==> src/rtl/guard_reset_ctrl_pkg.sv <==
// guard_reset_ctrl_pkg: shared types for the guard reset recovery sequencer.
// Holds the sequencer state encoding, the cause bit positions and a small
// helper that packs the two guard requests into a cause vector.
package guard_reset_ctrl_pkg;

  // Recovery sequence phases, IDLE first so the reset encoding is all-zero.
  typedef enum logic [2:0] {
    IDLE    = 3'd0,
    ISOLATE = 3'd1,
    RESET   = 3'd2,
    SETTLE  = 3'd3,
    CLEAR   = 3'd4
  } guard_rst_state_e;

  // Bit positions inside the sticky cause vector.
  localparam int CauseRd = 0;
  localparam int CauseWr = 1;

  // Pack the read/write guard requests into cause-vector layout.
  function automatic logic [1:0] cause_bits(input logic rd, input logic wr);
    logic [1:0] bits;
    bits          = 2'b00;
    bits[CauseRd] = rd;
    bits[CauseWr] = wr;
    return bits;
  endfunction

endpackage

==> src/rtl/guard_cycle_counter.sv <==
// guard_cycle_counter: loadable down-counter with a registered zero flag.
// One instance is time-shared by the drain, reset-hold and settle phases.
// Decrement requests at zero are ignored so the count never wraps.
module guard_cycle_counter #(
  parameter int Width = 8
) (
  input  logic             clk,
  input  logic             rst,
  input  logic             load,
  input  logic [Width-1:0] load_value,
  input  logic             dec,
  output logic             zero
);

  logic [Width-1:0] count_r;

  // Load has priority over decrement; the zero flag tracks the new count.
  always_ff @(posedge clk or posedge rst) begin
    if (rst) begin
      count_r <= {Width{1'b0}};
      zero    <= 1'b1;
    end else if (load) begin
      count_r <= load_value;
      zero    <= (load_value == {Width{1'b0}});
    end else if (dec && !zero) begin
      count_r <= count_r - Width'(1);
      zero    <= (count_r == Width'(1));
    end else begin
      count_r <= count_r;
      zero    <= zero;
    end
  end

endmodule

==> src/rtl/guard_reset_ctrl.sv <==
// guard_reset_ctrl: recovery sequencer shared by the AXI read/write guards.
// On a latched guard request it isolates the guarded port, waits for the
// in-flight handshakes to drain (bounded by DrainTimeout), holds the slave
// in reset, waits a settle time and returns a one-cycle reset_clear_o.
// Optional reset-event counter: define GUARD_RESET_CTRL_EVT_CNT_EN to add
// the evt_cnt_o port and its saturating counter.
module guard_reset_ctrl
  import guard_reset_ctrl_pkg::*;
#(
  parameter int CntWidth     = 8,
  parameter int DrainTimeout = 64,
  parameter int EvtCntWidth  = 8
) (
  input  logic                clk_i,
  input  logic                rst_i,
  input  logic                rd_reset_req_i,
  input  logic                wr_reset_req_i,
  input  logic                inflight_i,
  input  logic [CntWidth-1:0] rst_cycles_i,
  input  logic [CntWidth-1:0] settle_cycles_i,
  input  logic                irq_clear_i,
  output logic                isolate_o,
  output logic                slv_rst_o,
  output logic                reset_clear_o,
  output logic                busy_o,
  output logic [1:0]          cause_o,
  output logic                drain_timeout_o,
  output logic                irq_o
`ifdef GUARD_RESET_CTRL_EVT_CNT_EN
  ,
  output logic [EvtCntWidth-1:0] evt_cnt_o
`endif
);

  // The drain budget is loaded as DrainTimeout-1, so it must fit the counter.
  if ((DrainTimeout < 1) || (DrainTimeout > ((2 ** CntWidth) - 1))) begin : g_bad_drain_timeout
    $error("guard_reset_ctrl: DrainTimeout must be in 1 .. 2**CntWidth-1");
  end
  if (EvtCntWidth < 1) begin : g_bad_evt_width
    $error("guard_reset_ctrl: EvtCntWidth must be at least 1");
  end

  guard_rst_state_e    state_r;
  guard_rst_state_e    next_state_s;
  logic                req_s;
  logic [1:0]          new_cause_s;
  logic                start_s;
  logic                timeout_evt_s;
  logic                cnt_load_s;
  logic [CntWidth-1:0] cnt_load_val_s;
  logic                cnt_dec_s;
  logic                cnt_zero_s;
  logic [CntWidth-1:0] rst_len_m1_s;
  logic [CntWidth-1:0] settle_m1_s;

  // Request decode and phase lengths minus one for counter loading.
  always_comb begin
    req_s       = rd_reset_req_i | wr_reset_req_i;
    new_cause_s = cause_bits(rd_reset_req_i, wr_reset_req_i);
    if (rst_cycles_i == CntWidth'(0)) begin
      // A zero hold length still gives the slave one reset cycle.
      rst_len_m1_s = CntWidth'(0);
    end else begin
      rst_len_m1_s = rst_cycles_i - CntWidth'(1);
    end
    if (settle_cycles_i == CntWidth'(0)) begin
      settle_m1_s = CntWidth'(0);
    end else begin
      settle_m1_s = settle_cycles_i - CntWidth'(1);
    end
  end

  // Next-state selection and control of the shared phase counter.
  always_comb begin
    next_state_s   = state_r;
    start_s        = 1'b0;
    timeout_evt_s  = 1'b0;
    cnt_load_s     = 1'b0;
    cnt_load_val_s = CntWidth'(0);
    cnt_dec_s      = 1'b0;
    case (state_r)
      IDLE: begin
        if (req_s) begin
          next_state_s   = ISOLATE;
          start_s        = 1'b1;
          cnt_load_s     = 1'b1;
          cnt_load_val_s = CntWidth'(DrainTimeout - 1);
        end else begin
          next_state_s = IDLE;
        end
      end
      ISOLATE: begin
        if (!inflight_i) begin
          next_state_s   = RESET;
          cnt_load_s     = 1'b1;
          cnt_load_val_s = rst_len_m1_s;
        end else if (cnt_zero_s) begin
          // Drain budget exhausted: proceed anyway and flag it.
          next_state_s   = RESET;
          timeout_evt_s  = 1'b1;
          cnt_load_s     = 1'b1;
          cnt_load_val_s = rst_len_m1_s;
        end else begin
          cnt_dec_s = 1'b1;
        end
      end
      RESET: begin
        if (cnt_zero_s) begin
          if (settle_cycles_i == CntWidth'(0)) begin
            next_state_s = CLEAR;
          end else begin
            next_state_s   = SETTLE;
            cnt_load_s     = 1'b1;
            cnt_load_val_s = settle_m1_s;
          end
        end else begin
          cnt_dec_s = 1'b1;
        end
      end
      SETTLE: begin
        if (cnt_zero_s) begin
          next_state_s = CLEAR;
        end else begin
          cnt_dec_s = 1'b1;
        end
      end
      CLEAR: begin
        next_state_s = IDLE;
      end
      default: begin
        next_state_s = IDLE;
      end
    endcase
  end

  guard_cycle_counter #(
    .Width(CntWidth)
  ) u_cycle_counter (
    .clk       (clk_i),
    .rst       (rst_i),
    .load      (cnt_load_s),
    .load_value(cnt_load_val_s),
    .dec       (cnt_dec_s),
    .zero      (cnt_zero_s)
  );

  // State register with outputs registered from the next state; sticky
  // status bits let a same-cycle set event win over irq_clear_i.
  always_ff @(posedge clk_i or posedge rst_i) begin
    if (rst_i) begin
      state_r         <= IDLE;
      isolate_o       <= 1'b0;
      slv_rst_o       <= 1'b0;
      reset_clear_o   <= 1'b0;
      busy_o          <= 1'b0;
      cause_o         <= 2'b00;
      drain_timeout_o <= 1'b0;
      irq_o           <= 1'b0;
    end else begin
      state_r         <= next_state_s;
      isolate_o       <= (next_state_s != IDLE);
      slv_rst_o       <= (next_state_s == RESET);
      reset_clear_o   <= (next_state_s == CLEAR);
      busy_o          <= (next_state_s != IDLE);
      cause_o         <= (irq_clear_i ? 2'b00 : cause_o) | new_cause_s;
      drain_timeout_o <= timeout_evt_s | (drain_timeout_o & ~irq_clear_i);
      irq_o           <= start_s | (irq_o & ~irq_clear_i);
    end
  end

`ifdef GUARD_RESET_CTRL_EVT_CNT_EN
  // Count recovery sequence starts, holding at all-ones.
  always_ff @(posedge clk_i or posedge rst_i) begin
    if (rst_i) begin
      evt_cnt_o <= {EvtCntWidth{1'b0}};
    end else if (start_s && (evt_cnt_o != {EvtCntWidth{1'b1}})) begin
      evt_cnt_o <= evt_cnt_o + EvtCntWidth'(1);
    end else begin
      evt_cnt_o <= evt_cnt_o;
    end
  end
`endif

endmodule

==> config.mk <==
export PLATFORM = asap7
export DESIGN_NAME = guard_reset_ctrl
export DESIGN_NICKNAME = d
export VERILOG_FILES = /design/src/rtl/guard_reset_ctrl_pkg.sv /design/src/rtl/guard_cycle_counter.sv /design/src/rtl/guard_reset_ctrl.sv
export SDC_FILE = /design/constraint.sdc
export NUM_CORES = 1
export LEC_CHECK = 0
export BUFFER_PORTS_ARGS = -buffer_cell BUFx4_ASAP7_75t_R
export CAP_MARGIN = 20
export CORE_MARGIN = 1.2
export CORE_UTILIZATION = 51
export CORNER = TC
export DETAILED_ROUTE_END_ITERATION = 6
export PLACE_DENSITY_LB_ADDON = 0.3
export SYNTH_ARGS = -nofsm -noshare
export SYNTH_HDL_FRONTEND = slang
export SYNTH_SLANG_ARGS = --single-unit
==> constraint.sdc <==
# times in ps, capacitances in fF
create_clock -name clk_i -period 340 [get_ports clk_i]
set_input_delay 68 -clock clk_i [delete_from_list [all_inputs] [get_ports clk_i]]
set_output_delay 68 -clock clk_i [all_outputs]
set_load 1 [all_outputs]
=== Yosys cells after proc, flatten, opt, wreduce, memory -nomap -nowiden ===
Index checks and enable logic that the tools add are counted.

* Register bits after elaboration: 19
* Input port bits: 22
* Output and inout port bits: 8
* Logic and storage cells: 65

* $add $sub $neg: 3
* Eq/ne operators: 6
* Mux-type cells: 31
* Bitwise logic cells: 7
* Reduce and logical (&&, ||, !) cells: 9

{| class="wikitable"
|+ Operators by type and width
! kind !! count
|-
| 2-to-1 mux 8 bit || 7
|-
| logical NOT 8 bit || 3
|-
| case mux 8 bit (3 select lines) || 1
|-
| subtractor 8 x 1 -> 8 bit (second input constant) || 3
|-
| 2-to-1 mux 3 bit || 5
|-
| 2-to-1 mux 1 bit || 13
|-
| case mux 3 bit (4 select lines) || 1
|-
| == test 3 x 2 -> 1 bit (second input constant) || 3
|-
| == test 8 x 1 -> 1 bit (second input constant) || 1
|-
| 2-to-1 mux 6 bit || 1
|-
| == test 3 x 1 -> 1 bit (second input constant) || 1
|-
| == test 3 bit (second input constant) || 1
|-
| logical NOT 3 bit || 1
|-
| bitwise OR 1 bit || 3
|-
| case mux 1 bit (3 select lines) || 1
|-
| nonzero test 3 bit || 1
|-
| bitwise AND 1 bit || 2
|-
| 2-to-1 mux 2 bit || 1
|-
| bitwise OR 2 bit || 1
|-
| case mux 1 bit (2 select lines) || 1
|-
| nonzero test 2 bit || 1
|-
| OR reduction 2 bit || 1
|-
| logical AND 1 bit || 1
|-
| logical NOT 1 bit || 1
|-
| NOT 1 bit || 1
|}

=== Longest topological paths before layout ===
Gate-level depths: netlist of run 1.

* Depth after elaboration: 7
* Gate-level depth with buffers: 8
* Mapped depth without buffers: 6

=== By module ===
Synthesis of run 1 repeated with hierarchy kept, for this count alone.

* Cell total of the unflattened synthesis: 140
* Area, all modules: 18.808 um^2

{| class="wikitable"
|+ Modules (own cells, without submodules)
! module !! times used !! cells an instance !! area an instance (um^2) !! seq. area each (um^2)
|-
| guard_reset_ctrl || 1 || 86 || 10.950 || 3.412
|-
| guard_cycle_counter || 1 || 54 || 7.859 || 3.412
|}

=== Least setup slack after synthesis of run 1 ===
Ideal clock, no wire load.

* Path kind: input to register
* From: in settle_cycles_i[4]
* To: reg u_cycle_counter.zero
* Library setup time: 20.6 ps
* Arrival: 347.0 ps
* Required time: 319.4 ps
* Slack: -27.6 ps
* Cell stages on the path: 7
* Buffers on the path: 1
* Cells stage by stage: OR5x1 OR4x1 BUFx6f AOI211x1 AND3x1 AND5x1 AO221x2

* Longest elaborated chain between the ends: 6
* Elaborated cells on any way between the ends: 11
* Classes of those cells: 1 x add/sub; 7 x mux; 3 x reduce/logical

{| class="wikitable"
|+ RTL lines
! what !! line !! text
|-
| start, declared || guard_reset_ctrl.sv:20 || <nowiki>input logic [CntWidth-1:0] settle_cycles_i,</nowiki>
|-
| subtractor 8 x 1 -> 8 bit or logical NOT 8 bit (tied branches) || guard_reset_ctrl.sv:69, guard_reset_ctrl.sv:66, guard_reset_ctrl.sv:109 ||
|-
| 2-to-1 mux 8 bit || guard_reset_ctrl.sv:109 || <nowiki>if (settle_cycles_i == CntWidth'(0)) begin</nowiki>
|-
| 2-to-1 mux 8 bit || guard_reset_ctrl.sv:108 || <nowiki>if (cnt_zero_s) begin</nowiki>
|-
| case mux 8 bit (3 select lines) || guard_reset_ctrl.sv:81 || <nowiki>case (state_r)</nowiki>
|-
| logical NOT 8 bit || guard_cycle_counter.sv:24 || <nowiki>zero <= (load_value == {Width{1'b0}});</nowiki>
|-
| 2-to-1 mux 1 bit || guard_cycle_counter.sv:22 || <nowiki>end else if (load) begin</nowiki>
|-
| end signal, assigned || guard_cycle_counter.sv:24 ||
|-
| end signal, assigned || guard_cycle_counter.sv:27 || <nowiki>zero <= (count_r == Width'(1));</nowiki>
|-
| end signal, assigned || guard_cycle_counter.sv:30 || <nowiki>zero <= zero;</nowiki>
|-
| end, declared || guard_cycle_counter.sv:12 || <nowiki>output logic zero</nowiki>
|}

Several ways; a longest one is shown, not always the timed one.
A chain may end at the register's enable or synchronous reset.

=== Final worst setup path of run 1 ===
* From: reg state_r[2]
* To: reg u_cycle_counter.zero

* Longest elaborated chain between the ends: 5
* Elaborated cells on any way between the ends: 12
* Classes of those cells: 3 x eq/ne; 4 x mux; 5 x reduce/logical

{| class="wikitable"
|+ RTL lines
! what !! line !! text
|-
| start, declared || guard_reset_ctrl.sv:43 || <nowiki>guard_rst_state_e state_r;</nowiki>
|-
| start signal, assigned || guard_reset_ctrl.sv:160 || <nowiki>state_r <= next_state_s;</nowiki>
|-
| parallel branches: the longest is 5 deep, another holds case mux 8 bit (3 select lines) || n/a ||
|}

Parallel ways; which one is timed is not known.

==> results of run 1 <==
-- layer usage --
metal / routed length (um) / global-route usage (%) / share of wire, % / up-vias
M1: - / - / - / 701
M2: 148 / 14.8 / 34 / 946
M3: 234 / 16.0 / 53 / 92
M4: 40 / 2.13 / 9.1 / 17
M5: 17 / 2.33 / 3.9 / 0
M6: 0 / 0 / 0 / 0
M7: 0 / 0 / 0 / -
-- Yosys cell counts, types with 3 or more instances --
cell	instances
DFFASRHQNx1	18
OAI22x1	4
AOI211x1	5
AO21x1	12
NAND2x1	9
BUFx2	5
OAI21x1	5
OR4x1	7
OR3x1	7
AOI21x1	5
AND3x1	11
OA21x2	10
OR5x1	4
XNOR2x2	6
INVx1	17
NOR2x1	3
AND2x2	9
AND4x1	4
-- power by group through the flow --
stage	Combinational [mW]	Sequential [mW]	Clock, mW
2_1_floorplan	0.211	0.117	0
3_3_place_gp	0.283	0.119	0
3_5_place_dp	0.288	0.119	0
4_1_cts	0.288	0.118	0.0389
5_1_grt	0.304	0.119	0.0408
6_report	0.290	0.117	0.0387
-- cell families (layout without fill, tap and decap cells) --
group | after synthesis | after routing
AOI/OAI and AO/OA | 48 | 48
other | 1 | 18
and+or+nand+nor | 60 | 60
xor gates and xnor gates | 7 | 7
DFF | 18 | 18
buffers and inverters | 23 | 78
-- how the worst min path moves through the flow --
stage,slack [ps],cells after the start,to,start
after floorplan,58,1,u_cycle_counter.count_r[3],u_cycle_counter.count_r[3]
after global placement,60,1,u_cycle_counter.count_r[3],u_cycle_counter.count_r[3]
after detailed placement,60,1,u_cycle_counter.count_r[3],u_cycle_counter.count_r[3]
after CTS,44,2,cause_o[0],rd_reset_req_i
after global routing,42,2,cause_o[0],rd_reset_req_i
final,44,2,cause_o[0],rd_reset_req_i
-- through the flow --
stage                     setup WS (ps)  total power [mW]
after floorplan                   -27.6             0.328
after global placement            -19.0             0.402
after detailed placement          -23.5             0.407
after CTS                          11.2             0.445
after global routing               14.2             0.464
final                              21.3             0.446
-- cell type report --
| type | instances | area [um2] | area share (%) |
|---|---|---|---|
| Multi-Input combinational cell | 115 | 12.7 | 44.9 |
| Sequential cell | 18 | 6.82 | 24.1 |
| Timing Repair Buffer | 57 | 5.53 | 19.5 |
| Tap cell | 46 | 1.34 | 4.74 |
| Tie cell | 18 | 0.787 | 2.78 |
| Inverter | 17 | 0.744 | 2.63 |
| Clock buffer | 4 | 0.394 | 1.39 |
-- flip-flops by register name, indices dropped and copies added, names as in the netlist --
name                     count
state_r                      3
busy_o                       1
irq_o                        1
u_cycle_counter.zero         1
drain_timeout_o              1
slv_rst_o                    1
cause_o                      2
u_cycle_counter.count_r      8
-- critical path, cell delays in order, from the launching register on --
cell,delay [ps]
DFFASRHQNx1,80
BUFx3,32
AND4x1,31
BUFx3,30
AO33x2,44
OR4x1,42
NOR3x1,15
AO221x2,30
==> impl_metrics.csv, run 1 <==
group,metric,value,unit
detailed_routing,wl,441,um
detailed_routing,via_count,1756,
floorplan,initial_core_util,53.1,%
setup_path,critPathKind,"reg -> reg",
timing,hold-worst-slack,44.1,ps
cells_and_area,final_cell_mix,"BUFx4, BUFx3, DFFASRHQNx1, TIEHIx1, INVx1",
setup_path,worstSetupEndpointType,"register",
setup_path,r2r_cells,7,
yosys,synth.area.top_cells,"DFFASRHQNx1, AO21x1, OA21x2, AND3x1, XNOR2x2",
place,place.gp.congestion,0.523,
clocking,postCtsSetupBuffers,0,
grt,grt_pass1_vias,1661,
power_and_ir_drop,irDropWorstVdd,6.45,mV
grt,grt_use_total,7.29,%
grt,overflow,0,
yosys,synth_top_cell_by_area,"DFFASRHQNx1",
clocking,clk_path_buf_depth,2,
floorplan,dieWidth,8.79,um
detailed_routing,drt-initial-drc-count,46,
floorplan,dieArea,77.2,um2
yosys,yosysSeqAreaShare,32.8,%
setup_path,regToRegStartpoint,"state_r[2]",
power_and_ir_drop,p_seq_share,26.3,%
floorplan,rows,23,
setup_path,worstSetupStartpoint,"state_r[2]",
timing,slew_headroom,74.6,%
timing,hold_violations,0,
cells_and_area,drive_above_1_share,41.9,%
clocking,root_buffer,"BUFx2",
setup_path,cp_data_arrival_time,351,ps
yosys,yosys_most_used_dff,"DFFASRHQNx1",
yosys,synth_compound_area_share,28.1,%
yosys,async_flop_share,100,%
run_status,status,"completed",
power_and_ir_drop,internal_power,0.268,mW
place,io_buffers,29,
grt,grt_pass1_wl,741,um
clocking,cts.hold.buffers_added,0,
timing,finClkSkew,4.19,ps
job,maxCapViolations,0,
cells_and_area,area_growth,36.0,%
yosys,ys_ff_latch,18,
timing,setup_tns,0,ps
power_and_ir_drop,pwr-share-clk,8.7,%
cells_and_area,fillers,228,
yosys,synth_cell_types,28,
floorplan,die_h,8.79,um
setup_path,reg2reg_slack,21,ps
detailed_routing,drt_first_pass_iters,4,
power_and_ir_drop,powerDensity,15800,nW/um2
power_and_ir_drop,p_switching,0.178,mW
clocking,clock_sinks,18,
floorplan,core,39.2,um2
yosys,synth_xor_area_share,5.39,%
cells_and_area,final_core_util,72.2,%
yosys,syn_area,20.8,um2
clocking,cts_tree,"done",
setup_path,required,372,ps
place,place_area,27.7,um2
setup_path,crit_end,"u_cycle_counter.zero",
timing,finalCritPeriodShare,93.7,%
grt,grt_max_degree,19,
clocking,clk_latency,46,ps
yosys,synth_adder_area_share,0,%
cells_and_area,n_antenna_cell,0,
cells_and_area,fin_nets,252,
detailed_routing,drc_errors,0,
yosys,synth_simple_gate_area_share,27.5,%
clocking,numCtsBuffers,3,
detailed_routing,wire_per_inst,1.60,um
place,dp_hpwl,371,um
cells_and_area,layout.cells.non_filler,275,
power_and_ir_drop,power.leakage,22.4,nW
yosys,syn_area_per_cell,0.133,um2
timing,setup_viol,0,
clocking,clk_pin_slew,32,ps
setup_path,crit_path_start_kind,"register",
timing,max_freq,3.14,GHz
detailed_routing,via_per_inst,6.39,
timing,rsz0062_at_grt,"false",
clocking,cts-htree-levels,1,
timing,period_needed,319,ps
timing,max_slew.worst_pin.slew,81.2,ps
cells_and_area,design_area,28.3,um2
cells_and_area,final_common_cell,"BUFx4",
clocking,cts_resized,0,
yosys,syn_inst,157,
power_and_ir_drop,pwr-share-comb,65.0,%
place,dp_cells,268,
yosys,synth_top_area_share,32.8,%
yosys,synth_comb_area_leader,"compound AO/OA/AOI/OAI gates",
hold_path,min_path_type,"in -> reg",
power_and_ir_drop,p_sw_share,39.9,%
setup_path,crit_fanout,6,
yosys,yosys_warnings,1,
timing,finalMaxSlewViolations,0,
setup_path,reg2reg_to,"u_cycle_counter.zero",
detailed_routing,detail-route-antenna-nets,0,
floorplan,io_pins,30,
No activity file was read; power rests on OpenSTA's default activity.
==> inputs of run 2 (changes only) <==
- MAX_ROUTING_LAYER: default -> M5
- PLACE_DENSITY: default -> 0.88
- PLACE_DENSITY_LB_ADDON: 0.3 -> default
==> run 2 against run 1 <==
- clock skew shrank 0.42 ps
- via count decreased by 4.8%
- non-clock buffer count fell by 1
- maximum frequency down 1.6%
- register-to-register slack got worse by 5 ps
- global-route usage grew 2.3 points
- clock power fell by 2%
- first-iteration DRC count down 28%
==> impl_metrics.csv, run 2 (synthesis results as in run 1) <==
group,metric,value,unit
run_status,status,"completed",
place,place.gp.congestion,0.537,
cells_and_area,n_antenna_cell,0,
grt,grt_pass1_vias,1716,
cells_and_area,reg_top3,"u_cycle_counter.count_r x8, state_r x3, cause_o x2",
cells_and_area,design_area,28.2,um2
place,place_area,27.8,um2
setup_path,cpMostUsedCell,"NOR3x1",
place,dp_hpwl,381,um
cells_and_area,final_common_cell,"BUFx4",
detailed_routing,m2_length,143,um
job,maxCapViolations,0,
timing,finalMaxSlewViolations,0,
timing,finClkSkew,3.76,ps
detailed_routing,via_count,1672,
detailed_routing,drc_errors,0,
setup_path,path_buf_inv,0,
clocking,numCtsBuffers,3,
power_and_ir_drop,irDropWorstVdd,5.37,mV
power_and_ir_drop,power.leakage,22.2,nW
grt,grt_max_degree,19,
setup_path,cpLargestDelayFamily,"simple AND/OR/NAND/NOR gates",
floorplan,die_h,8.79,um
setup_path,cp_data_arrival_time,352,ps
setup_path,worstSetupEndpointType,"register",
clocking,clk_path_buf_depth,2,
clocking,cts.hold.buffers_added,0,
timing,timing.final.ws_setup,16.2,ps
power_and_ir_drop,p_total,0.436,mW
cells_and_area,final_core_util,71.8,%
detailed_routing,drt_first_pass_iters,4,
cells_and_area,drive_above_1_share,41.7,%
place,place_ws,-21.2,ps
detailed_routing,wl,431,um
timing,max_freq,3.09,GHz
power_and_ir_drop,powerDensity,15500,nW/um2
floorplan,initial_core_util,53.1,%
floorplan,rows,23,
detailed_routing,via_per_inst,6.10,
clocking,clock_sinks,18,
floorplan,core,39.2,um2
timing,rsz0062_at_grt,"false",
cells_and_area,area_growth,35.3,%
clocking,postCtsSetupBuffers,0,
hold_path,min_path_type,"in -> reg",
floorplan,io_pins,30,
detailed_routing,wl_m4,34,um
floorplan,dieWidth,8.79,um
detailed_routing,m3WireLength,239,um
cells_and_area,largest_reg_flops,8,
timing,hold_violations,0,
setup_path,cp_cell_sequence,"NAND2x1, NOR3x1, AO33x2, OR4x1, NOR3x1, AO221x2",
timing,period_needed,324,ps
detailed_routing,wire_per_inst,1.57,um
clocking,clk_latency,45,ps
setup_path,crit_path_max_incr_delay,87,ps
grt,grt_pass1_wl,747,um
detailed_routing,detail-route-antenna-nets,0,
timing,finalCritPeriodShare,95.2,%
timing,slew_headroom,74.1,%
clocking,cts_tree,"done",
cells_and_area,max_flop_register,"u_cycle_counter.count_r",
setup_path,critical_path.slowest_cell,"DFFASRHQNx1",
setup_path,critPathKind,"reg -> reg",
floorplan,dieArea,77.2,um2
clocking,cts_resized,0,
setup_path,required,369,ps
clocking,root_buffer,"BUFx2",
detailed_routing,drt-initial-drc-count,33,
timing,setup_viol,0,
grt,grt_use_total,9.62,%
timing,max_slew.worst_pin.slew,82.8,ps
cells_and_area,final_cell_mix,"BUFx4, BUFx3, DFFASRHQNx1, TIEHIx1, INVx1",
setup_path,crit_fanout,10,
clocking,clk_pin_slew,31,ps
place,io_buffers,29,
clocking,cts-htree-levels,1,
setup_path,crit_path_start_kind,"register",
grt,overflow,0,
cells_and_area,fin_nets,251,
run 2: changes by cell type in the layout (fill, tap and decap cells not counted), sizes merged:
cell,previous run,this run
BUF,61,60
run 2: final timing paths:
check | slack [ps] | cells past startpoint | end | start
setup / recovery | 16 | 6 | u_cycle_counter.zero | state_r[2]
hold / removal | 44 | 2 | cause_o[0] | rd_reset_req_i
setup reg to reg | 16 | 6 | u_cycle_counter.zero | state_r[2]
hold reg to reg | 61 | 1 | u_cycle_counter.count_r[5] | u_cycle_counter.count_r[5]
max in group asynchronous | 252 | 3 | u_cycle_counter.zero | rst_i
min in group asynchronous | 49 | 3 | u_cycle_counter.count_r[1] | rst_i
run 2: layout make-up:
cell class	count	area (um2)
Sequential cell	18	6.82
Timing Repair Buffer	56	5.38
Inverter	17	0.744
Multi-Input combinational cell	115	12.7
Fill cell	217	11.1
Tie cell	18	0.787
Clock buffer	4	0.394
Tap cell	46	1.34
run 2: per-layer routing:
metal / GRT usage (%) / up-vias / part of all wire [%]
M2: 14.5 / 870 / 33
M1: - / 699 / -
M3: 17.2 / 93 / 55
M7: - / - / 0
M4: 1.23 / 10 / 7.9
M6: - / 0 / 0
M5: 2.45 / 0 / 3.5
run 2: through the flow:
step                      instances  setup TNS, ps  hold WS, ps
after global routing            274              0         42.1
after global placement          270          -16.1         60.6
after CTS                       274              0         43.6
final                           274              0         44.3
after floorplan                 174          -27.6         58.1
after detailed placement        270          -33.2         63.0
run 2: power by group:
part | switching, mW | internal, mW
Sequential | 0.0257 | 0.0942
Clock | 0.0190 | 0.0189
Combinational | 0.131 | 0.146
Total | 0.176 | 0.260
==> inputs of run 3 (changes only) <==
- ABC_AREA: default -> 1
- CORE_UTILIZATION: 51 -> 52
==> run 3 against run 2 <==
- clock-buffer cell count is the same
- via count grew 1.3%
- sequential power grew 7%
- power grew 23%
- largest power group unchanged
- register-to-register slack gained 10 ps
- sequential share of layout area shrank 1.3 points
- clock power is essentially flat
- hold slack gained 1.5 ps
- cell count grew 10%
- first-iteration DRC count shrank 67%
- core utilization shrank 3.2 points
==> impl_metrics.csv, run 3 <==
group,metric,value,unit
floorplan,io_pins,30,
place,place.gp.congestion,0.528,
timing,slew_headroom,80.4,%
timing,finalMaxSlewViolations,0,
setup_path,worstSetupEndpointType,"register",
timing,setup_viol,0,
place,place_area,28.8,um2
timing,hold_violations,0,
cells_and_area,fin_nets,277,
power_and_ir_drop,pwr-share-clk,7.0,%
cells_and_area,final_common_cell,"NOR2x1",
setup_path,crit_fanout,7,
floorplan,dieArea,83.9,um2
yosys,synth_top_cell_by_area,"DFFASRHQNx1",
detailed_routing,detail-route-antenna-nets,0,
yosys,synth_cell_types,32,
timing,finalCritPeriodShare,92.2,%
power_and_ir_drop,p_switching,0.252,mW
timing,timing.final.ws_setup,26.7,ps
setup_path,critical_path.slowest_cell,"DFFASRHQNx1",
clocking,clk_latency,45,ps
hold_path,min_to,"cause_o[0]",
setup_path,path_buf_inv,3,
power_and_ir_drop,irDropWorstVdd,4.54,mV
clocking,cts_tree,"done",
detailed_routing,via_per_inst,5.61,
setup_path,r2r_cells,10,
detailed_routing,via_count,1693,
cells_and_area,layout.cells.non_filler,302,
hold_path,hold_path.startpoint,"rd_reset_req_i",
yosys,syn_area_per_cell,0.121,um2
setup_path,regToRegStartpoint,"state_r[1]",
power_and_ir_drop,p_sw_share,47.2,%
cells_and_area,max_flop_register,"u_cycle_counter.count_r",
setup_path,crit_path_max_incr_delay,68,ps
power_and_ir_drop,internal_power,0.282,mW
place,io_buffers,29,
floorplan,initial_core_util,54.8,%
floorplan,rows,24,
setup_path,reg2reg_slack,27,ps
setup_path,critPathKind,"reg -> reg",
cells_and_area,design_area,29.7,um2
yosys,synth_most_common_cell,"NOR2x1",
yosys,yosys_most_used_dff,"DFFASRHQNx1",
cells_and_area,fillers,242,
cells_and_area,area_growth,25.2,%
grt,grt_max_degree,19,
place,place_ws,-7.24,ps
clocking,clock_sinks,18,
cells_and_area,register_area,6.82,um2
power_and_ir_drop,power.leakage,21.1,nW
cells_and_area,multi_input_area,14.7,um2
detailed_routing,drc_errors,0,
cells_and_area,largest_reg_flops,8,
yosys,yosysSeqAreaShare,28.7,%
setup_path,required,369,ps
grt,overflow,0,
yosys,synth_top_area_share,28.7,%
setup_path,cpLargestDelayFamily,"compound AO/OA/AOI/OAI gates",
clocking,clk_path_buf_depth,2,
yosys,ys_ff_latch,18,
clocking,clk_pin_slew,30,ps
hold_path,whs_path_depth,2,
power_and_ir_drop,pwr-share-comb,69.0,%
cells_and_area,drive_above_1_share,29.1,%
timing,hold-worst-slack,45.8,ps
cells_and_area,n_antenna_cell,0,
clocking,root_buffer,"BUFx2",
place,dp_cells,292,
timing,period_needed,313,ps
yosys,syn_area,23.8,um2
clocking,cts.hold.buffers_added,0,
detailed_routing,wl,400,um
detailed_routing,drt_first_pass_iters,2,
power_and_ir_drop,powerDensity,18000,nW/um2
detailed_routing,drt-initial-drc-count,11,
setup_path,crit_path_start_kind,"register",
yosys,syn_inst,196,
timing,max_freq,3.19,GHz
job,maxCapViolations,0,
power_and_ir_drop,p_total,0.534,mW
yosys,synth.area.top_cells,"DFFASRHQNx1, NOR2x1, OAI21x1, NAND2x1, INVx1",
clocking,numCtsBuffers,3,
grt,grt_pass1_wl,690,um
timing,max_slew.worst_pin.slew,62.6,ps
floorplan,die_h,9.16,um
cells_and_area,final_cell_mix,"NOR2x1, INVx1, BUFx4",
place,dp_hpwl,350,um
yosys,async_flop_share,100,%
timing,rsz0062_at_grt,"false",
power_and_ir_drop,p_seq_share,23.9,%
clocking,cts-htree-levels,1,
run_status,status,"completed",
hold_path,min_path_type,"in -> reg",
yosys,synth_commonest_cells,"NOR2x1, INVx1, NAND2x1",
floorplan,core,43.4,um2
cells_and_area,reg_top3,"u_cycle_counter.count_r x8, state_r x3, cause_o x2",
grt,grt_use_total,7.83,%
detailed_routing,wire_per_inst,1.32,um
setup_path,reg2reg_to,"u_cycle_counter.count_r[5]",
grt,grt_pass1_vias,1638,
setup_path,cp_data_arrival_time,342,ps
yosys,yosys_warnings,1,
timing,finClkSkew,4.32,ps
setup_path,cp_cell_sequence,"BUFx3, NOR2x1, NAND3x1, OAI21x1, OAI21x1, INVx4, NOR2x2, BUFx3, AO21x2, NAND2x2",
floorplan,dieWidth,9.16,um
==> run 3: cell count changes in the layout (fill, tap and decap cells not counted), sizes merged, moves of 7 or more <==
cell | before | now
NAND2 | 9 | 25
AND3 | 11 | 2
INV | 17 | 33
XOR2 | 1 | 8
NOR2 | 3 | 39
BUF | 60 | 46
OR4 | 7 | 0
OAI21 | 5 | 20
OA21 | 10 | 2
==> run 3: power by group through the flow <==
stage | clock network [mW] | logic (mW) | registers [mW]
2_1_floorplan | 0 | 0.316 | 0.128
3_3_place_gp | 0 | 0.339 | 0.131
3_5_place_dp | 0 | 0.344 | 0.132
4_1_cts | 0.0381 | 0.348 | 0.129
5_1_grt | 0.0399 | 0.388 | 0.130
6_report | 0.0377 | 0.369 | 0.128
==> run 3: repair_timing <==
action,CTS,global route
endpoints found under the setup margin,2,2
setup buffers,1,5
pin swaps,0,0
resized for setup,0,1
==> run 3: stage by stage <==
step	utilization, %	setup TNS (ps)
global route	68.5	0
CTS	67.5	0
finish	68.5	0
global placement	66.4	-1.45
floorplan	-	0
detailed placement	66.4	-11.9
==> run 3: logic make-up after synthesis <==
kind of cell,count (synthesis),synth area share (%)
AO/OA/AOI/OAI,46,21.3
XOR/XNOR,9,6.07
buffers and inverters,38,9.14
flip-flops,18,28.7
other,1,0.184
AND/OR/NAND/NOR,84,34.6
==> run 3: worst max path at each step <==
stage                                  to                 start  slack, ps  cells past startpoint
4_1_cts        u_cycle_counter.count_r[5]  u_cycle_counter.zero          5                     10
6_report       u_cycle_counter.count_r[5]            state_r[1]         27                     10
3_3_place_gp   u_cycle_counter.count_r[6]    settle_cycles_i[2]         -1                     11
3_5_place_dp   u_cycle_counter.count_r[6]    settle_cycles_i[2]         -7                     11
2_1_floorplan  u_cycle_counter.count_r[5]            state_r[2]         29                     10
5_1_grt        u_cycle_counter.count_r[5]            state_r[1]         16                     10
==> run 3: final cells by class <==
cell class / instances / area share, %
repair buffers: 42 / 13.8
tie cells: 18 / 2.65
multi-input cells: 139 / 49.5
clock buffers: 4 / 1.32
inverters: 33 / 5.10
flip-flops and latches: 18 / 22.9
well taps: 48 / 4.71
==> run 3: per-layer routing <==
metal | up-vias | track usage (%) | part of all wire (%) | routed length, um
M5 | 0 | 1.98 | 3.5 | 14
M2 | 896 | 13.3 | 38 | 150
M1 | 714 | - | - | -
M7 | - | - | 0 | 0
M4 | 12 | 1.43 | 7.5 | 30
M6 | 0 | - | 0 | 0
M3 | 71 | 12.4 | 51 | 204
